This design was run with modified .lib files in place of the original ASAP7 PDK's. Gate delays, capacitances and power were changed (see the excerpt below), so these are not the results of the original ASAP7. The PDK's .lef, .gds and wire RC files are unchanged.

[config.mk]
export PLATFORM = asap7
export DESIGN_NAME = baseband_rx_offchip_streamer
export DESIGN_NICKNAME = d
export VERILOG_FILES = /design/src/rtl/baseband_offchip_pkg.sv /design/src/rtl/bb_sample_fifo.sv /design/src/rtl/baseband_rx_offchip_streamer.sv
export SDC_FILE = /design/constraint.sdc
export NUM_CORES = 1
export LEC_CHECK = 0
export BC_NLDM_LIB_FILES = /design/modified/asap7sc7p5t_AO_RVT_FF_nldm_211120.lib /design/modified/asap7sc7p5t_INVBUF_RVT_FF_nldm_220122.lib /design/modified/asap7sc7p5t_OA_RVT_FF_nldm_211120.lib /design/modified/asap7sc7p5t_SIMPLE_RVT_FF_nldm_211120.lib /design/modified/asap7sc7p5t_SEQ_RVT_FF_nldm_220123.lib
export BUFFER_PORTS_ARGS = -buffer_cell BUFx2_ASAP7_75t_R
export CAP_MARGIN = 20
export CORE_UTILIZATION = 45
export CORNER = BC
export CTS_BUF_LIST = BUFx8_ASAP7_75t_R
export CTS_CLUSTER_DIAMETER = 8
export DETAILED_ROUTE_END_ITERATION = 6
export GPL_TIMING_DRIVEN = 0
export MAX_ROUTING_LAYER = M5
export PLACE_DENSITY = 0.7
export SYNTH_ARGS = -nofsm -noshare
export SYNTH_HDL_FRONTEND = slang
export SYNTH_SLANG_ARGS = --single-unit
[constraint.sdc]
# times in ps, capacitances in fF
create_clock -name clock -period 240 [get_ports clock]
set_clock_uncertainty 20 [all_clocks]
set_input_delay 12 -clock clock [delete_from_list [all_inputs] [get_ports clock]]
set_output_delay 12 -clock clock [all_outputs]
set_load 2 [all_outputs]
[src/rtl/baseband_offchip_pkg.sv]
// rtl/baseband_offchip_pkg.sv - shared types and constants for the RX off-chip streamer
package baseband_offchip_pkg;

    typedef enum logic [1:0] {
        MODE_ADC = 2'd0,
        MODE_CNT = 2'd1,
        MODE_FIX = 2'd2,
        MODE_RSV = 2'd3
    } mode_e;

    localparam logic [7:0] PAT_A5     = 8'hA5;
    localparam logic [7:0] PAT_5A     = 8'h5A;
    localparam int         MAX_DATA_W = 64;

    function automatic int word_w(input int data_w);
        return 2 * data_w;
    endfunction

    function automatic int chunks(input int data_w, input int lanes);
        return (2 * data_w) / lanes;
    endfunction

    // Byte pattern replicated across the widest supported sample; callers keep the low bits.
    function automatic logic [MAX_DATA_W-1:0] rep_byte(input logic [7:0] b);
        logic [MAX_DATA_W-1:0] r;
        r = '0;
        for (int k = 0; k < MAX_DATA_W / 8; k++) begin
            r[k*8 +: 8] = b;
        end
        return r;
    endfunction

endpackage

[src/rtl/bb_sample_fifo.sv]
// rtl/bb_sample_fifo.sv - synchronous sample FIFO with wrap-bit pointers
module bb_sample_fifo #(
    parameter int WIDTH = 16,
    parameter int DEPTH = 16
) (
    input  logic                     clock,
    input  logic                     reset,
    input  logic                     push,
    input  logic [WIDTH-1:0]         wdata,
    input  logic                     pop,
    output logic [WIDTH-1:0]         rdata,
    output logic                     full,
    output logic                     empty,
    output logic [$clog2(DEPTH):0]   level
);
    localparam int AW = $clog2(DEPTH);

    if ((DEPTH < 2) || ((1 << AW) != DEPTH)) begin : g_bad_depth
        $error("bb_sample_fifo: DEPTH must be a power of 2 and >= 2");
    end

    logic [AW:0]      wr_q, wr_d;
    logic [AW:0]      rd_q, rd_d;
    logic [WIDTH-1:0] mem_q [DEPTH];
    logic [WIDTH-1:0] mem_d [DEPTH];

    // A push while full is legal only alongside a pop; the slot being read is the one overwritten.
    always_comb begin
        mem_d = mem_q;
        wr_d  = wr_q;
        rd_d  = rd_q;
        if (push) begin
            mem_d[wr_q[AW-1:0]] = wdata;
            wr_d                = wr_q + 1'b1;
        end
        if (pop) begin
            rd_d = rd_q + 1'b1;
        end
    end

    always_ff @(posedge clock or negedge reset) begin
        if (!reset) begin
            wr_q <= '0;
            rd_q <= '0;
            for (int k = 0; k < DEPTH; k++) begin
                mem_q[k] <= '0;
            end
        end else begin
            wr_q  <= wr_d;
            rd_q  <= rd_d;
            mem_q <= mem_d;
        end
    end

    assign rdata = mem_q[rd_q[AW-1:0]];
    assign empty = (wr_q == rd_q);
    assign full  = (wr_q[AW] != rd_q[AW]) && (wr_q[AW-1:0] == rd_q[AW-1:0]);
    assign level = wr_q - rd_q;

endmodule

[src/rtl/baseband_rx_offchip_streamer.sv]
// rtl/baseband_rx_offchip_streamer.sv - decimating I/Q capture, FIFO and narrow-lane off-chip serializer
module baseband_rx_offchip_streamer
    import baseband_offchip_pkg::*;
#(
    parameter int DATA_W  = 8,
    parameter int DEPTH   = 16,
    parameter int LANES   = 1,
    parameter int DECIM_W = 8,
    parameter int DROP_W  = 16
) (
    input  logic                     clock,
    input  logic                     reset,
    input  logic                     en,
    input  logic [1:0]               mode,
    input  logic [DECIM_W-1:0]       decim,
    input  logic [DATA_W-1:0]        rx_i_data,
    input  logic [DATA_W-1:0]        rx_q_data,
    input  logic                     out_ready,
    output logic                     out_valid,
    output logic [LANES-1:0]         out_bits,
    output logic                     out_sof,
    input  logic                     clear_ovf,
    output logic                     overflow,
    output logic [DROP_W-1:0]        drop_count,
    output logic [$clog2(DEPTH):0]   fifo_level
);
    localparam int WORD_W = word_w(DATA_W);
    localparam int CHUNKS = chunks(DATA_W, LANES);
    localparam int IDX_W  = (CHUNKS > 1) ? $clog2(CHUNKS) : 1;

    if ((WORD_W % LANES) != 0) begin : g_bad_lanes
        $error("baseband_rx_offchip_streamer: LANES must divide 2*DATA_W");
    end
    if (DATA_W > MAX_DATA_W) begin : g_bad_data_w
        $error("baseband_rx_offchip_streamer: DATA_W too wide for the fixed pattern");
    end

    localparam logic [MAX_DATA_W-1:0] FIX_I_FULL = rep_byte(PAT_A5);
    localparam logic [MAX_DATA_W-1:0] FIX_Q_FULL = rep_byte(PAT_5A);
    localparam logic [DATA_W-1:0]     FIX_I      = FIX_I_FULL[DATA_W-1:0];
    localparam logic [DATA_W-1:0]     FIX_Q      = FIX_Q_FULL[DATA_W-1:0];

    logic [DECIM_W-1:0] cnt_q, cnt_d;
    logic [DATA_W-1:0]  pc_q, pc_d;
    logic               strobe;
    logic [WORD_W-1:0]  sample;

    logic               fifo_full, fifo_empty, fifo_push, fifo_pop, drop;
    logic [WORD_W-1:0]  fifo_head;

    logic [WORD_W-1:0]  shift_q, shift_d;
    logic [IDX_W-1:0]   idx_q, idx_d;
    logic               valid_q, valid_d;
    logic               hs, last_chunk, load;

    logic               overflow_q, overflow_d;
    logic [DROP_W-1:0]  drop_cnt_q, drop_cnt_d;

    // Greater-or-equal compare lets a mid-count reduction of decim wrap on the next cycle.
    always_comb begin
        cnt_d  = cnt_q;
        pc_d   = pc_q;
        strobe = 1'b0;
        if (!en) begin
            cnt_d = '0;
            pc_d  = '0;
        end else if (cnt_q >= decim) begin
            strobe = 1'b1;
            cnt_d  = '0;
            pc_d   = pc_q + 1'b1;
        end else begin
            cnt_d = cnt_q + 1'b1;
        end
    end

    always_comb begin
        case (mode_e'(mode))
            MODE_CNT: sample = {~pc_q, pc_q};
            MODE_FIX: sample = {FIX_Q, FIX_I};
            default:  sample = {rx_q_data, rx_i_data};
        endcase
    end

    assign drop      = strobe && fifo_full && !fifo_pop;
    assign fifo_push = strobe && !drop;

    bb_sample_fifo #(
        .WIDTH (WORD_W),
        .DEPTH (DEPTH)
    ) u_fifo (
        .clock (clock),
        .reset (reset),
        .push  (fifo_push),
        .wdata (sample),
        .pop   (fifo_pop),
        .rdata (fifo_head),
        .full  (fifo_full),
        .empty (fifo_empty),
        .level (fifo_level)
    );

    assign hs         = valid_q && out_ready;
    assign last_chunk = (idx_q == IDX_W'(CHUNKS - 1));
    assign load       = (!valid_q || (hs && last_chunk)) && !fifo_empty;
    assign fifo_pop   = load;

    // Reload on the final handshake keeps words back to back; otherwise drop to idle with zeroed bits.
    always_comb begin
        shift_d = shift_q;
        idx_d   = idx_q;
        valid_d = valid_q;
        if (load) begin
            shift_d = fifo_head;
            idx_d   = '0;
            valid_d = 1'b1;
        end else if (hs) begin
            if (last_chunk) begin
                shift_d = '0;
                idx_d   = '0;
                valid_d = 1'b0;
            end else begin
                shift_d = shift_q >> LANES;
                idx_d   = idx_q + 1'b1;
            end
        end
    end

    // A drop coinciding with a clear counts against the freshly cleared counter.
    always_comb begin
        overflow_d = overflow_q;
        drop_cnt_d = drop_cnt_q;
        if (clear_ovf) begin
            overflow_d = 1'b0;
            drop_cnt_d = '0;
        end
        if (drop) begin
            overflow_d = 1'b1;
            if (!(&drop_cnt_d)) begin
                drop_cnt_d = drop_cnt_d + 1'b1;
            end
        end
    end

    always_ff @(posedge clock or negedge reset) begin
        if (!reset) begin
            cnt_q      <= '0;
            pc_q       <= '0;
            shift_q    <= '0;
            idx_q      <= '0;
            valid_q    <= 1'b0;
            overflow_q <= 1'b0;
            drop_cnt_q <= '0;
        end else begin
            cnt_q      <= cnt_d;
            pc_q       <= pc_d;
            shift_q    <= shift_d;
            idx_q      <= idx_d;
            valid_q    <= valid_d;
            overflow_q <= overflow_d;
            drop_cnt_q <= drop_cnt_d;
        end
    end

    assign out_valid  = valid_q;
    assign out_bits   = shift_q[LANES-1:0];
    assign out_sof    = valid_q && (idx_q == '0);
    assign overflow   = overflow_q;
    assign drop_count = drop_cnt_q;

endmodule
[asap7_excerpts/config.mk]
# From asap7/config.mk (excerpt)
# A value set with ?= is a default, which the design's own settings replace.
export DONT_USE_CELLS          = *x1p*_ASAP7* *xp*_ASAP7*
export DONT_USE_CELLS          += SDF* ICG*
export IO_PLACER_H             ?= M4
export IO_PLACER_V             ?= M5
export PLACE_DENSITY ?= 0.60
export MIN_ROUTING_LAYER       ?= M2
export MIN_CLK_ROUTING_LAYER   ?= M4
export MAX_ROUTING_LAYER       ?= M7
[asap7_excerpts/tech.lef]
# From asap7/lef/asap7_tech_1x_201209.lef (excerpt)
LAYER M1
  TYPE ROUTING ;
  DIRECTION VERTICAL ;
  PITCH 0.036 ;
  WIDTH 0.018 ;
END M1
LAYER M2
  TYPE ROUTING ;
  DIRECTION HORIZONTAL ;
  WIDTH 0.018 ;
  PITCH 0.045 0.036 ;
END M2
LAYER M3
  TYPE ROUTING ;
  DIRECTION VERTICAL ;
  PITCH 0.036 ;
  WIDTH 0.018 ;
END M3
LAYER M4
  TYPE ROUTING ;
  DIRECTION HORIZONTAL ;
  PITCH 0.048 ;
  WIDTH 0.024 ;
END M4
LAYER M5
  TYPE ROUTING ;
  DIRECTION VERTICAL ;
  PITCH 0.048 ;
  WIDTH 0.024 ;
END M5
LAYER M6
  TYPE ROUTING ;
  DIRECTION HORIZONTAL ;
  PITCH 0.064 ;
  WIDTH 0.032 ;
END M6
LAYER M7
  TYPE ROUTING ;
  DIRECTION VERTICAL ;
  PITCH 0.064 ;
  WIDTH 0.032 ;
  TYPE ROUTING ;
  DIRECTION VERTICAL ;
END M7
# From asap7/lef/asap7sc7p5t_28_R_1x_220121a.lef (excerpt)
SITE asap7sc7p5t
  CLASS CORE ;
  SIZE 0.054 BY 0.270 ;
END asap7sc7p5t
[asap7_excerpts/setRC.tcl]
# From asap7/setRC.tcl (excerpt)
# Resistance in kohm and capacitance in fF, per um of wire. Final timing uses extracted values instead.
set_layer_rc -layer M2 -resistance 4.62311E-02 -capacitance 1.84542E-01
set_layer_rc -layer M3 -resistance 3.63251E-02 -capacitance 1.53955E-01
set_layer_rc -layer M4 -resistance 2.03083E-02 -capacitance 1.89434E-01
set_layer_rc -layer M5 -resistance 1.93005E-02 -capacitance 1.71593E-01
set_layer_rc -layer M6 -resistance 1.18619E-02 -capacitance 1.76146E-01
set_layer_rc -layer M7 -resistance 1.25311E-02 -capacitance 1.47030E-01
set_wire_rc -signal -resistance 3.23151E-02 -capacitance 1.73323E-01
set_wire_rc -clock -resistance 5.13971E-02 -capacitance 1.44549E-01
[asap7_excerpts/modified/cells.lib]
/* Modified .lib (not the original ASAP7 values) */
/* An excerpt, not the whole library; the values are the modified ones that the flow read. It holds,
   for a selection of cell families, the type with the most total area after synthesis (run 1). It
   also covers part of the worst setup path after synthesis (run 1). Some of that path's arcs have
   their delay table, with only the index points near the path's slews and loads. Where several
   tables fit an arc's edges, the slowest sets its delay; tables that set no delay on this path are
   left out. Further tables are examples, with their first few index points only. Units and nominal
   conditions, the same in each file, are given once. Everything else is left out. */
/* /design/modified/asap7sc7p5t_AO_RVT_FF_nldm_211120.lib (modified) */
library (asap7sc7p5t_AO_RVT_FF_nldm_211120) {
  delay_model : table_lookup;
  capacitive_load_unit (1,ff);
  leakage_power_unit : "1pW";
  time_unit : "1ps";
  voltage_unit : "1V";
  input_threshold_pct_fall : 50;
  input_threshold_pct_rise : 50;
  nom_voltage : 0.77;
  output_threshold_pct_fall : 50;
  output_threshold_pct_rise : 50;
  slew_lower_threshold_pct_fall : 10;
  slew_lower_threshold_pct_rise : 10;
  slew_upper_threshold_pct_fall : 90;
  slew_upper_threshold_pct_rise : 90;
  lu_table_template (delay_template_7x7_x1) {
    variable_1 : input_net_transition;
    variable_2 : total_output_net_capacitance;
  }
  power_lut_template (power_template_7x7_x1) {
    variable_1 : input_transition_time;
    variable_2 : total_output_net_capacitance;
  }
  cell (AOI21x1_ASAP7_75t_R) {
    area : 0.11664;
    leakage_power () {
      value : 33.9329;
    }
    pin (Y) {
      direction : output;
      function : "(!A1 * !B) + (!A2 * !B)";
      timing () {
        related_pin : "A1";
        timing_sense : negative_unate;
        timing_type : combinational;
        cell_rise (delay_template_7x7_x1) {
          index_1 ("5, 10, 20");
          index_2 ("0.36, 0.72, 1.44");
          values ( \
            "5.90846, 6.93433, 8.88896", \
            "6.83927, 7.97972, 9.96821", \
            "8.11276, 9.42594, 11.7704" \
          );
        }
      }
      internal_power () {
        related_pin : "B";
        when : "(!A1 * !A2)";
        rise_power (power_template_7x7_x1) {
          index_1 ("5, 10, 20");
          index_2 ("0.36, 0.72, 1.44");
          values ( \
            "0.263088, 0.266961, 0.270987", \
            "0.258661, 0.260809, 0.2646", \
            "0.262099, 0.262868, 0.264247" \
          );
        }
      }
    }
    pin (A1) {
      direction : input;
      capacitance : 1.7481;
    }
    pin (A2) {
      direction : input;
      capacitance : 1.53658;
    }
    pin (B) {
      direction : input;
      capacitance : 1.75068;
    }
  }
}
/* /design/modified/asap7sc7p5t_INVBUF_RVT_FF_nldm_220122.lib (modified) */
library (asap7sc7p5t_INVBUF_RVT_FF_nldm_211120) {
  lu_table_template (delay_template_7x7_x1) {
    variable_1 : input_net_transition;
    variable_2 : total_output_net_capacitance;
  }
  cell (BUFx2_ASAP7_75t_R) {
    area : 0.0729;
    leakage_power () {
      value : 38.2706;
    }
    pin (Y) {
      direction : output;
      function : "A";
      timing () {
        related_pin : "A";
        timing_sense : positive_unate;
        timing_type : combinational;
        cell_rise (delay_template_7x7_x1) {
          index_1 ("5, 10");
          index_2 ("2.88, 5.76, 11.52");
          values ( \
            "12.571, 15.9749, 22.4157", \
            "13.846, 17.252, 23.6916" \
          );
        }
      }
    }
    pin (A) {
      direction : input;
      capacitance : 0.565501;
    }
  }
  cell (INVx1_ASAP7_75t_R) {
    area : 0.04374;
    leakage_power () {
      value : 16.9604;
    }
    pin (Y) {
      direction : output;
      function : "!A";
      timing () {
        related_pin : "A";
        timing_sense : negative_unate;
        timing_type : combinational;
        cell_fall (delay_template_7x7_x1) {
          index_1 ("5, 10, 20");
          index_2 ("2.88, 5.76");
          values ( \
            "8.85371, 14.9233", \
            "10.3464, 16.3569", \
            "13.0666, 19.3368" \
          );
        }
      }
    }
    pin (A) {
      direction : input;
      capacitance : 0.943528;
    }
  }
}
/* /design/modified/asap7sc7p5t_OA_RVT_FF_nldm_211120.lib (modified) */
library (asap7sc7p5t_OA_RVT_FF_nldm_211120) {
  lu_table_template (delay_template_7x7_x1) {
    variable_1 : input_net_transition;
    variable_2 : total_output_net_capacitance;
  }
  cell (OA211x2_ASAP7_75t_R) {
    area : 0.11664;
    leakage_power () {
      value : 95.5869;
    }
    pin (Y) {
      direction : output;
      function : "(A1 * B * C) + (A2 * B * C)";
      timing () {
        related_pin : "A1";
        timing_sense : positive_unate;
        timing_type : combinational;
        cell_rise (delay_template_7x7_x1) {
          index_1 ("5, 10, 20");
          index_2 ("1.44, 2.88, 5.76");
          values ( \
            "18.1975, 20.9089, 25.3871", \
            "19.532, 22.1534, 26.6532", \
            "22.1014, 24.7865, 29.2693" \
          );
        }
      }
    }
    pin (A1) {
      direction : input;
      capacitance : 0.687281;
    }
    pin (A2) {
      direction : input;
      capacitance : 0.724432;
    }
    pin (B) {
      direction : input;
      capacitance : 0.555012;
    }
    pin (C) {
      direction : input;
      capacitance : 0.568021;
    }
  }
}
/* /design/modified/asap7sc7p5t_SIMPLE_RVT_FF_nldm_211120.lib (modified) */
library (asap7sc7p5t_SIMPLE_RVT_FF_nldm_250407) {
  lu_table_template (delay_template_7x7) {
    variable_1 : input_net_transition;
    variable_2 : total_output_net_capacitance;
  }
  power_lut_template (power_template_7x7) {
    variable_1 : input_transition_time;
    variable_2 : total_output_net_capacitance;
  }
  cell (AND3x1_ASAP7_75t_R) {
    area : 0.08748;
    cell_leakage_power : 27.7274;
    leakage_power () {
      value : 27.7274;
    }
    pin (Y) {
      direction : output;
      function : "(A * B * C)";
      timing () {
        related_pin : "A";
        timing_sense : positive_unate;
        timing_type : combinational;
        cell_rise (delay_template_7x7) {
          index_1 ("5, 10");
          index_2 ("0.72, 1.44, 2.88");
          values ( \
            "11.2241, 13.0483, 16.1632", \
            "12.1189, 13.9329, 17.043" \
          );
        }
      }
      internal_power () {
        related_pin : "C";
        rise_power (power_template_7x7) {
          index_1 ("5, 10, 20");
          index_2 ("0.72, 1.44");
          values ( \
            "0.267973, 0.27525", \
            "0.260071, 0.267269", \
            "0.25274, 0.257449" \
          );
        }
      }
    }
    pin (A) {
      direction : input;
      capacitance : 0.816653;
    }
    pin (B) {
      direction : input;
      capacitance : 0.765559;
    }
    pin (C) {
      direction : input;
      capacitance : 0.806771;
    }
  }
  cell (FAx1_ASAP7_75t_R) {
    area : 0.20412;
    cell_leakage_power : 62.5349;
    leakage_power () {
      value : 62.5349;
    }
    pin (CON) {
      direction : output;
      function : "(!A * !B) + (!A * !CI) + (!B * !CI)";
      timing () {
        related_pin : "A";
        timing_sense : negative_unate;
        timing_type : combinational;
        when : "(B * !CI)";
        cell_rise (delay_template_7x7) {
          index_1 ("20, 40, 80");
          index_2 ("1.44, 2.88");
          values ( \
            "22.9704, 30.9393", \
            "27.5529, 36.0098", \
            "34.2156, 44.1525" \
          );
        }
      }
      timing () {
        related_pin : "CI";
        timing_sense : negative_unate;
        timing_type : combinational;
        when : "(!A * B)";
        cell_rise (delay_template_7x7) {
          index_1 ("20, 40");
          index_2 ("0.72, 1.44");
          values ( \
            "19.0608, 23.184", \
            "24.4199, 29.4337" \
          );
        }
      }
    }
    pin (SN) {
      direction : output;
      function : "(A * B * !CI) + (A * !B * CI) + (!A * B * CI) + (!A * !B * !CI)";
    }
    pin (A) {
      direction : input;
      capacitance : 2.71756;
    }
    pin (B) {
      direction : input;
      capacitance : 2.98183;
    }
    pin (CI) {
      direction : input;
      capacitance : 2.19622;
    }
  }
  cell (NAND2x1_ASAP7_75t_R) {
    area : 0.08748;
    cell_leakage_power : 39.4323;
    leakage_power () {
      value : 39.4323;
    }
    pin (Y) {
      direction : output;
      function : "(!A) + (!B)";
      timing () {
        related_pin : "A";
        timing_sense : negative_unate;
        timing_type : combinational;
        cell_rise (delay_template_7x7) {
          index_1 ("5, 10, 20");
          index_2 ("0.72, 1.44");
          values ( \
            "8.68553, 10.9281", \
            "10.5213, 12.7772", \
            "13.7696, 16.4538" \
          );
        }
      }
    }
    pin (A) {
      direction : input;
      capacitance : 1.03582;
    }
    pin (B) {
      direction : input;
      capacitance : 1.03733;
    }
  }
  cell (NOR2x1_ASAP7_75t_R) {
    area : 0.08748;
    cell_leakage_power : 18.8079;
    leakage_power () {
      value : 18.8079;
    }
    pin (Y) {
      direction : output;
      function : "(!A * !B)";
      timing () {
        related_pin : "A";
        timing_sense : negative_unate;
        timing_type : combinational;
        cell_rise (delay_template_7x7) {
          index_1 ("5, 10, 20");
          index_2 ("0.72, 1.44");
          values ( \
            "4.05001, 5.1776", \
            "4.77748, 5.94106", \
            "5.7147, 7.10201" \
          );
        }
      }
    }
    pin (A) {
      direction : input;
      capacitance : 1.41627;
    }
    pin (B) {
      direction : input;
      capacitance : 1.43545;
    }
  }
  cell (OR3x1_ASAP7_75t_R) {
    area : 0.08748;
    cell_leakage_power : 63.3418;
    leakage_power () {
      value : 63.3418;
    }
    pin (Y) {
      direction : output;
      function : "(A) + (B) + (C)";
      timing () {
        related_pin : "A";
        timing_sense : positive_unate;
        timing_type : combinational;
        cell_rise (delay_template_7x7) {
          index_1 ("5, 10, 20");
          index_2 ("0.72, 1.44");
          values ( \
            "7.28944, 8.80825", \
            "8.31631, 9.83704", \
            "9.71893, 11.2616" \
          );
        }
      }
    }
    pin (A) {
      direction : input;
      capacitance : 0.68638;
    }
    pin (B) {
      direction : input;
      capacitance : 0.643846;
    }
    pin (C) {
      direction : input;
      capacitance : 0.678581;
    }
  }
  cell (TIEHIx1_ASAP7_75t_R) {
    area : 0.04374;
    cell_leakage_power : 0.423775;
    leakage_power () {
      value : 0.423775;
    }
    pin (H) {
      direction : output;
      function : "1";
    }
  }
  cell (XNOR2x2_ASAP7_75t_R) {
    area : 0.16038;
    cell_leakage_power : 74.0952;
    leakage_power () {
      value : 74.0952;
    }
    pin (Y) {
      direction : output;
      function : "(A * B) + (!A * !B)";
      timing () {
        related_pin : "A";
        timing_sense : negative_unate;
        timing_type : combinational;
        when : "!B";
        cell_fall (delay_template_7x7) {
          index_1 ("20, 40");
          index_2 ("1.44, 2.88, 5.76");
          values ( \
            "30.7744, 33.5707, 38.1998", \
            "34.3073, 37.104, 41.7245" \
          );
        }
      }
    }
    pin (A) {
      direction : input;
      capacitance : 0.984838;
    }
    pin (B) {
      direction : input;
      capacitance : 0.923049;
    }
  }
}
/* /design/modified/asap7sc7p5t_SEQ_RVT_FF_nldm_220123.lib (modified) */
library (asap7sc7p5t_SEQ_RVT_FF_nldm_220123) {
  lu_table_template (delay_template_7x7) {
    variable_1 : input_net_transition;
    variable_2 : total_output_net_capacitance;
  }
  power_lut_template (passive_power_template_7x1) {
    variable_1 : input_transition_time;
  }
  cell (DFFASRHQNx1_ASAP7_75t_R) {
    area : 0.37908;
    leakage_power () {
      value : 81.9885;
    }
    pin (QN) {
      direction : output;
      function : "IQN";
      timing () {
        related_pin : "CLK";
        timing_sense : non_unate;
        timing_type : rising_edge;
        cell_rise (delay_template_7x7) {
          index_1 ("5, 10");
          index_2 ("0.72, 1.44, 2.88");
          values ( \
            "21.7969, 23.8807, 27.3202", \
            "22.6908, 24.7806, 28.2217" \
          );
        }
      }
    }
    pin (CLK) {
      direction : input;
      capacitance : 0.623908;
      internal_power () {
        when : "(!D * !RESETN * !SETN * !QN)";
        rise_power (passive_power_template_7x1) {
          index_1 ("5, 10, 20");
          values ( \
            "0.291015, 0.286804, 0.282726" \
          );
        }
      }
    }
    pin (D) {
      direction : input;
      capacitance : 0.773052;
    }
    pin (RESETN) {
      direction : input;
      capacitance : 0.995607;
    }
    pin (SETN) {
      direction : input;
      capacitance : 1.44393;
    }
    ff (IQN,IQNN) {
      clear : "!SETN";
      clocked_on : "CLK";
      next_state : "!D";
      preset : "!RESETN";
    }
  }
}
Results with the modified .lib:
Word-level counts from Yosys, hierarchy flattened
Index checks and enable logic that the tools add are counted.
{"block": "totals", "elab_cells": 93, "ff_bits": 320, "inputBits": 31, "out_inout_bits": 25}
{"block": "classes", "n_reduce_logical": 20, "n_addsub": 7, "order_cmp": 4, "bitwise": 3, "eq_ne": 7, "n_mux": 27}
{"cell": "$bwmux 256", "count": 1}
{"cell": "$mux 16", "count": 8}
{"cell": "$bmux 16 s4", "count": 1}
{"cell": "$demux 16 s4", "count": 1}
{"cell": "$mux 8", "count": 4}
{"cell": "$pmux 16 s2", "count": 1}
{"cell": "$add 16x1->16 const B", "count": 1}
{"cell": "$add 8x1->8 const B", "count": 2}
{"cell": "$reduce_and 16->1", "count": 1}
{"cell": "$mux 15", "count": 1}
{"cell": "$mux 4", "count": 3}
{"cell": "$add 5x1->5 const B", "count": 2}
{"cell": "$ge 5x5->1 const B", "count": 2}
{"cell": "$not 4->5", "count": 2}
{"cell": "$logic_and 1x1->1", "count": 9}
{"cell": "$ge 8x8->1", "count": 1}
{"cell": "$not 8->8", "count": 1}
{"cell": "$mux 1", "count": 7}
{"cell": "$reduce_bool 2->1", "count": 3}
{"cell": "$eq 5x5->1", "count": 1}
{"cell": "$lt 5x1->1 const B", "count": 1}
{"cell": "$sub 5x5->5", "count": 1}
{"cell": "$add 4x1->4 const B", "count": 1}
{"cell": "$eq 4x4->1", "count": 1}
{"cell": "9 further kinds", "count": 12}

Longest topological paths before layout
Gate-level depths: netlist (run 1).
{"block": "logic_depth", "word_depth": 8, "depth_mapped": 10}

By module
From an unflattened synthesis (run 1), not the netlist that was laid out.
{"block": "hier_totals", "cells_unflattened": 1749, "hier_area_um2": 253.036}
{"module": "bb_sample_fifo", "cells_each": 1379, "n_inst": 1, "seq_area_each_um2": 100.835, "area_per_inst_um2": 202.749}
{"module": "baseband_rx_offchip_streamer", "cells_each": 370, "n_inst": 1, "seq_area_each_um2": 20.470, "area_per_inst_um2": 50.286}

Least setup slack after synthesis (run 1)
Ideal clock, no wire load.
{"block": "synth_path", "path_type": "register -> output", "from": "register u_fifo.rd_q[1]", "to": "output fifo_level[4]", "arrival_ps": 210.5, "path_stages_with_launch": 9, "path_slack_ps": -2.5, "cell_sequence": "DFFASRHQNx1 -> BUFx2 -> INVx1 -> BUFx2 -> BUFx2 -> FAx1 -> FAx1 -> FAx1 -> XNOR2x2"}
{"block": "synth_between", "elab_chain_cells": 1}
{"element": "from (decl)", "line": "bb_sample_fifo.sv:23", "rtl": "logic [AW:0] rd_q, rd_d;"}
{"element": "from (signal assigned)", "line": "bb_sample_fifo.sv:50", "rtl": "rd_q <= rd_d;"}
{"element": "$sub 5x5->5", "line": "bb_sample_fifo.sv:58", "rtl": "assign level = wr_q - rd_q;"}
{"element": "to (decl)", "line": "baseband_rx_offchip_streamer.sv:25", "rtl": "output logic [$clog2(DEPTH):0] fifo_level"}
No other way between the ends.

Final worst setup path (run 1)
{"block": "layout_path", "from": "register u_fifo.rd_q[0]", "to": "output fifo_level[3]"}
The elaborated chain is that of the path after synthesis.

The excerpt's cells in the synthesized netlist (run 1)
{"cell": "DFFASRHQNx1", "count": 320, "total_area_um2": 121.306}
{"cell": "AOI21x1", "count": 247, "total_area_um2": 28.810}
{"cell": "AND3x1", "count": 231, "total_area_um2": 20.208}
{"cell": "OA211x2", "count": 129, "total_area_um2": 15.047}
{"cell": "NAND2x1", "count": 143, "total_area_um2": 12.510}
{"cell": "OR3x1", "count": 119, "total_area_um2": 10.410}
{"cell": "BUFx2", "count": 141, "total_area_um2": 10.279}
{"cell": "INVx1", "count": 170, "total_area_um2": 7.436}
{"cell": "XNOR2x2", "count": 18, "total_area_um2": 2.887}
{"cell": "NOR2x1", "count": 25, "total_area_um2": 2.187}
{"cell": "FAx1", "count": 3, "total_area_um2": 0.612}
{"cell": "TIEHIx1", "count": 1, "total_area_um2": 0.044}
{"cell": "other types (31)", "count": 325, "total_area_um2": 36.348}
{"cell": "all cells", "count": 1872, "total_area_um2": 268.082}

Cell delays on the worst setup path before layout (run 1)
Ideal clock, no wire load.
{"block": "synth_path_start", "path_type": "register -> output", "launch_clk_at_ps": 0.0}
{"cell": "DFFASRHQNx1", "pins": "CLK->QN", "edge_in_out": "rise->rise", "input_transition_ps": 0.0, "load_cap_fF": 0.57, "cell_delay_ps": 20.5, "t_out_ps": 20.5}
{"cell": "BUFx2", "pins": "A->Y", "edge_in_out": "rise->rise", "input_transition_ps": 7.3, "load_cap_fF": 5.26, "cell_delay_ps": 16.0, "t_out_ps": 36.4}
{"cell": "INVx1", "pins": "A->Y", "edge_in_out": "rise->fall", "input_transition_ps": 15.4, "load_cap_fF": 3.38, "cell_delay_ps": 12.9, "t_out_ps": 49.3}
{"cell": "BUFx2", "pins": "A->Y", "edge_in_out": "fall->fall", "input_transition_ps": 17.7, "load_cap_fF": 5.89, "cell_delay_ps": 19.6, "t_out_ps": 68.9}
{"cell": "BUFx2", "pins": "A->Y", "edge_in_out": "fall->fall", "input_transition_ps": 14.7, "load_cap_fF": 10.39, "cell_delay_ps": 23.3, "t_out_ps": 92.2}
{"cell": "FAx1", "pins": "A->CON", "edge_in_out": "fall->rise", "input_transition_ps": 23.6, "load_cap_fF": 2.19, "cell_delay_ps": 28.0, "t_out_ps": 120.2}
{"cell": "FAx1", "pins": "CI->CON", "edge_in_out": "rise->fall", "input_transition_ps": 44.0, "load_cap_fF": 2.20, "cell_delay_ps": 29.5, "t_out_ps": 149.8}
{"cell": "FAx1", "pins": "CI->CON", "edge_in_out": "fall->rise", "input_transition_ps": 39.2, "load_cap_fF": 0.98, "cell_delay_ps": 26.0, "t_out_ps": 175.8}
{"cell": "XNOR2x2", "pins": "A->Y", "edge_in_out": "rise->fall", "input_transition_ps": 36.5, "load_cap_fF": 2.00, "cell_delay_ps": 34.8, "t_out_ps": 210.5}
{"block": "synth_path_end", "arrival_ps": 210.5, "required_ps": 208.0, "path_slack_ps": -2.5}

Results with the modified .lib:
==> metrics.md, run 1 <==
| Metric | Value |
|---|---|
| Status | `finished with violations` |
| Failing checks | `slew limit, setup timing` |
| Power after layout | `about 5.7 mW` |
| Die W | `around 26 um` |
| Synth top area cells | `DFFASRHQNx1 45%, AOI21x1 11%, AND3x1 7.5%` |
| WP data arrival | `between 200 and 300 ps` |
| Leak | `101.0 nW` |
| Synth cell types | `43` |
| Syn avg cell area | `approximately 0.14 um2` |
| Post-Layout Cell Count | `roughly 2600` |
| ANT cells | `0` |
| Register-to-register setup slack | `0.9 ps` |
| Worst skew pair latency | `about 55 ps` |
| Vias | `20930` |
| Initial Util | `approximately 45%` |
| Gr ovfl total | `0` |
| DRC | `0` |
| Synth Instances | `between 1500 and 2000` |
| CTS buffer count | `between 40 and 50` |
| Final Wtd Congestion | `around 0.72` |
| GRT Overall Usage | `around 16%` |
| Fin crit share | `119.0%` |
| Worst hold-check path type | `in -> async` |
| Number of cell rows | `90` |
| Worst Setup Start Kind | `flop` |
| Max Fclk | `between 3 and 4 GHz` |
| Synthesis-stage register bit count | `320` |
| Via density | `8.019` |
| Max stage delay cell, worst path | `FAx1` |
| Slew margin rel. | `-29.36%` |
| Largest net degree at the start of global routing | `between 100 and 150` |
| WL M2 | `roughly 2600 um` |
| Worst Tran Pin Value | `~410 ps` |
| Most frequent cells in the layout | `320 x DFFASRHQNx1, 320 x TIEHIx1, 247 x AOI21x1, 231 x AND3x1, 209 x BUFx2` |
| Worst path max stage delay | `60 ps` |
| Fin nets | `2435` |
| WS Path Type | `reg -> out` |
| Routed WL | `about 7300 um` |
| Die height | `26.41 um` |
| Post-route setup slack | `-45.65 ps` |
| Max-cap violations | `0` |
| Clock transition at path regs | `~11 ps` |
| Vias in the first global route | `~18000` |
| DR iter-0 viols | `slightly above 500` |
| Fill cell count | `2937` |
| Final Hold Violating Endpoints | `0` |
| Clock H-tree levels | `2` |
| Worst IR Drop VDD | `5.641 mV` |
| I/O pins | `56` |
| I/O Buffers | `53` |
| Placement Setup Slack | `-40.26 ps` |
| Sequential share of the synthesized area | `45.25%` |
| Post-DRT Antenna Nets | `0` |
| CTS tree | `done` |
| M3 routed WL | `3563 um` |
| CP required | `208 ps` |
| Share of layout cells above drive strength 1 | `between 20 and 30%` |
| CTS root buffer | `BUFx8` |
| Min Tclk post-route | `between 200 and 300 ps` |
| Crit path top cell by count | `FAx1` |
| Syn-to-layout area delta | `18.28%` |
| Worst hold margin | `~1.7 ps` |
| Synth Cell Area | `between 200 and 300 um2` |
| Cells after DPL | `2427` |
| WL/cell | `2.787 um` |
| PD cells | `18040 nW/um2` |
| Core Box Area | `~600 um2` |
| CP Cell Sequence | `BUFx6f > INVx6 > AND2x4 > FAx1 > FAx1 > FAx1 > BUFx2` |
| M4 Wirelength | `around 980 um` |
| TritonRoute pass-1 iters | `4` |
| Final Slew Violations | `between 90 and 100` |
| CP endpoint kind | `primary output` |
| Die Area | `approximately 700 um2` |
| First-pass GRT wire length | `roughly 11000 um` |
| Top cell type by total area after synthesis | `DFFASRHQNx1` |
| Clock Sinks | `320` |
| Final setup fails | `36` |
| RSZ-0062 raised after global routing | `yes` |
| Hpwl dp | `5228 um` |
| Yosys warnings | `1` |
| Clk buf depth | `3` |
| Synth top area share | `between 40% and 50%` |
| Crit-path max FO | `2` |
==> what timing repair did <==
action,in CTS,in global routing
cloned,0,5
setup buffers,31,26
endpoints found under the hold margin,368,9
hold buffers,49,3
setup endpoints to repair,204,206
resized for setup,79,57
pin swaps,22,12
==> path summary, 6_finish.rpt <==
| path | endpoint | cells after the start | start |
|---|---|---|---|
| min | u_fifo.mem_q[133]$_DFFE_PN0P_ | 6 | reset |
| max in group asynchronous | drop_count[11]$_DFF_PN0_ | 8 | reset |
| max reg2reg | u_fifo.mem_q[197]$_DFFE_PN0P_ | 11 | u_fifo.wr_q[1]$_DFFE_PN0P_ |
| min reg2reg | u_fifo.mem_q[9]$_DFFE_PN0P_ | 1 | u_fifo.mem_q[9]$_DFFE_PN0P_ |
| max | fifo_level[3] | 7 | u_fifo.rd_q[0]$_DFFE_PN0P_ |
| min in group clock | u_fifo.mem_q[74]$_DFFE_PN0P_ | 6 | rx_q_data[2] |
==> synthesized netlist by cell type, drive strengths merged <==
master and count:
OR4 12, MAJ 1, INV 170, OAI22 1
AOI21 247, AND2 24, AND3 231, XNOR2 18
AO221 1, DFFASRHQN 320, AO31 2, AO21 46
AND5 8, OA31 1, AO33 1, OR5 9
NAND2 156, OA22 3, AO32 7, AO211 1
XOR2 4, AND4 18, BUF 175, NOR2 25
AO22 8, AOI211 3, NAND3 1, TIEHI 1
OA211 129, OR2 18, OAI21 46, FA 3
OA21 54, AOI22 9, OR3 119
==> power breakdown <==
group | switching [mW] | total [mW] | internal, mW
Sequential | 0.120 | 1.75 | 1.63
Combinational | 1.55 | 2.31 | 0.763
Clock | 0.881 | 1.67 | 0.784
Total | 2.55 | 5.72 | 3.17
==> area by class of cell <==
cell class / count / area, um2 / share of cell area, %
Sequential cell: 320 / 121.3 / 38.25
Tie cell: 320 / 14.00 / 4.414
Buffer: 169 / 16.20 / 5.108
Inverter: 170 / 7.538 / 2.377
Tap cell: 180 / 5.249 / 1.655
Timing Repair Buffer: 169 / 15.16 / 4.782
Clock inverter: 13 / 0.6998 / 0.2207
Clock buffer: 63 / 11.02 / 3.476
Multi-Input combinational cell: 1206 / 125.9 / 39.71
==> per-stage QoR <==
stage          area (um2)  utilization, %  TNS [ps]
6_report            317.1           53.58    -208.3
5_1_grt             317.1           53.58    -128.8
4_1_cts             313.0           52.89    -109.3
3_5_place_dp        292.6           49.44     -2170
3_3_place_gp        291.2           49.20    -71487
2_1_floorplan       282.1               -         0
==> flip-flops by register name, indices dropped and copies added (netlist names) <==
name          cells
cnt_q             8
overflow          1
u_fifo.mem_q    256
idx_q             4
drop_count       16
out_valid         1
u_fifo.rd_q       5
pc_q              8
u_fifo.wr_q       5
shift_q          16
==> critical path, delay by kind of cell (launching register included) <==
kind / cells / cell delay, ps
fa+ha+maj: 3 / 117
buf+inv: 3 / 41
flops: 1 / 28
simple gates: 1 / 9
==> per-layer routing <==
metal  GRT usage (%)  share of wire [%]  vias to the layer above
M7                 -                  0                        -
M6                 -                  0                        0
M5             2.258                2.4                        0
M4             2.831                 14                      101
M3             24.63                 49                     1713
M2             30.30                 35                    11890
M1                 -                  -                     7227
==> kinds of logic after synthesis <==
group	synth area share (%)
flops	45.25
buf+inv	8.000
simple gates	21.17
other cells	0.01632
compound gates	23.97
fa+ha+maj	0.2774
xor+xnor	1.316
Power figures use the tool's default switching activity.
==> run 2, diff against run 1 <==
--- a/config.mk
+++ b/config.mk
@@ -14,6 +14,7 @@
 export CTS_CLUSTER_DIAMETER = 8
 export DETAILED_ROUTE_END_ITERATION = 6
 export GPL_TIMING_DRIVEN = 0
+export HOLD_SLACK_MARGIN = 15.0
 export MAX_ROUTING_LAYER = M5
 export PLACE_DENSITY = 0.7
 export SYNTH_ARGS = -nofsm -noshare
Results with the modified .lib:
==> metrics.md, run 2 (synthesized netlist as in run 1, its figures left out) <==
| Metric | Value |
|---|---|
| Min Tclk post-route | `around 280 ps` |
| Fin nets | `2714` |
| Worst hold margin | `roughly 15 ps` |
| WS Path Type | `reg -> out` |
| Slew margin rel. | `-27.57%` |
| Largest net degree at the start of global routing | `approximately 120` |
| Area occupied by registers | `~120 um2` |
| Final Wtd Congestion | `about 0.72` |
| CTS tree | `done` |
| Fin crit share | `116.4%` |
| Core Box Area | `roughly 600 um2` |
| R2R Path End | `u_fifo.mem_q[93]$_DFFE_PN0P_` |
| Worst hold-check path type | `reg -> reg` |
| Hpwl dp | `about 5200 um` |
| Worst Tran Pin Value | `408.2 ps` |
| Die height | `~26 um` |
| Leak | `108.9 nW` |
| Cells after DPL | `~2400` |
| Routed WL | `~7600 um` |
| Worst skew pair latency | `55 ps` |
| Multi-input logic area | `roughly 130 um2` |
| Clk buf depth | `3` |
| Max stage delay cell, worst path | `FAx1` |
| Post-route setup slack | `-39.25 ps` |
| ANT cells | `0` |
| Clock H-tree levels | `2` |
| Worst path max stage delay | `between 50 and 60 ps` |
| Max FFs per register | `256` |
| Worst IR Drop VDD | `approximately 5.9 mV` |
| CP endpoint kind | `primary output` |
| Most frequent cells in the layout | `487 x BUFx2, 320 x DFFASRHQNx1, 320 x TIEHIx1, 247 x AOI21x1, 231 x AND3x1` |
| I/O Buffers | `between 50 and 60` |
| Post-DRT Antenna Nets | `0` |
| Via density | `7.722` |
| Vias in the first global route | `~20000` |
| CTS buffer count | `45` |
| Fill cell count | `between 2000 and 3000` |
| Worst Hold Launch | `u_fifo.mem_q[2]$_DFFE_PN0P_` |
| Gr ovfl total | `0` |
| Status | `finished with violations` |
| CTS root buffer | `BUFx8` |
| Final setup fails | `3` |
| TritonRoute pass-1 iters | `4` |
| DRC | `0` |
| Final Hold Violating Endpoints | `0` |
| Die W | `26.41 um` |
| Share of layout cells above drive strength 1 | `35.77%` |
| Failing checks | `slew limit, setup timing` |
| CP required | `between 200 and 250 ps` |
| Crit-path max FO | `2` |
| DR iter-0 viols | `just under 600` |
| WP data arrival | `247 ps` |
| Crit path top cell by count | `FAx1` |
| Hold depth | `2` |
| Clock Sinks | `320` |
| Clock transition at path regs | `around 11 ps` |
| Initial Util | `45.30%` |
| Number of cell rows | `90` |
| Commonest non-fill, non-tap cell in the layout | `BUFx2` |
| I/O pins | `56` |
| Register with the most flip-flops | `u_fifo.mem_q` |
| Post-Layout Cell Count | `2889` |
| Worst Setup Start Kind | `flop` |
| Syn-to-layout area delta | `25.91%` |
| Placement Setup Slack | `-40.26 ps` |
| CP Cell Sequence | `BUFx6f > INVx6 > AND2x4 > FAx1 > FAx1 > FAx1 > BUFx2` |
| Max Fclk | `around 3.6 GHz` |
| Worst r2r path cells | `11` |
| Vias | `between 20000 and 25000` |
| Final Slew Violations | `82` |
| GRT Overall Usage | `about 17%` |
| Reg-to-reg startpoint | `u_fifo.wr_q[1]$_DFFE_PN0P_` |
| Hold endpoint | `u_fifo.mem_q[2]$_DFFE_PN0P_` |
| WL/cell | `around 2.6 um` |
| Max-cap violations | `0` |
| PD cells | `approximately 17000 nW/um2` |
| First-pass GRT wire length | `roughly 11000 um` |
| Die Area | `between 600 and 700 um2` |
| RSZ-0062 raised after global routing | `yes` |
| Register-to-register setup slack | `between 0.5 and 0.6 ps` |
[run 2: cell count changes in the layout (fill, tap and decap cells not counted)]
| cell | previous run | this run |
|---|---|---|
| BUFx2 | 209 | 487 |
| BUFx3 | 70 | 68 |
| BUFx4f | 10 | 13 |
[run 2: stage by stage]
step           TNS, ps  util, %  total power, mW  instance area, um2
5_1_grt         -126.7    57.04            5.921               337.5
6_report        -89.02    57.04            5.782               337.5
4_1_cts         -109.3    56.34            5.700               333.4
3_5_place_dp     -2170    49.44            3.919               292.6
2_1_floorplan        0        -            3.413               282.1
3_3_place_gp    -71487    49.20            3.947               291.2
[run 2: what timing repair did]
action	in CTS	in global routing
setup endpoints to repair	204	180
setup buffers	31	26
pin swaps	22	14
cloned	0	5
gates resized for setup	79	54
hold buffers	329	0
hold endpoints to repair	545	0
[run 2: final cells by class]
class	count	share of cell area (%)
tie	320	4.147
clock buffer	63	3.266
buffer	170	4.842
clock inverter	13	0.2073
inverter	170	2.233
timing repair buffer	447	10.50
tap	180	1.555
sequential	320	35.94
multi-input combinational	1206	37.31
[run 2: metal layers]
layer	vias to the layer above	routed length (um)	global-route usage [%]
M1	7784	-	-
M5	0	176	2.298
M2	12500	2560	31.42
M6	0	0	-
M7	-	0	-
M4	121	1116	2.958
M3	1907	3787	26.46
[run 2: worst max path at each step]
stage,startpoint,end,slack (ps),cells past startpoint
floorplan,u_fifo.wr_q[1]$_DFFE_PN0P_,u_fifo.mem_q[213]$_DFFE_PN0P_,2,9
global placement,reset,overflow$_DFFE_PN0P_,-255,1
detailed placement,u_fifo.rd_q[1]$_DFFE_PN0P_,fifo_level[3],-40,8
CTS,u_fifo.rd_q[0]$_DFFE_PN0P_,fifo_level[3],-47,7
global route,u_fifo.rd_q[0]$_DFFE_PN0P_,fifo_level[3],-50,7
finish,u_fifo.rd_q[0]$_DFFE_PN0P_,fifo_level[3],-39,7
[run 2: report_power, final]
part	total [mW]	switching, mW	internal [mW]
logic	2.38	1.58	0.797
clock network	1.67	0.884	0.784
registers	1.73	0.109	1.63
total	5.78	2.58	3.21
[run 2: worst max-delay path, delay by kind of cell, from the launching register on]
family,cells,cell delay [ps]
flops,1,28
simple gates,1,9
fa+ha+maj,3,112
buf+inv,3,40
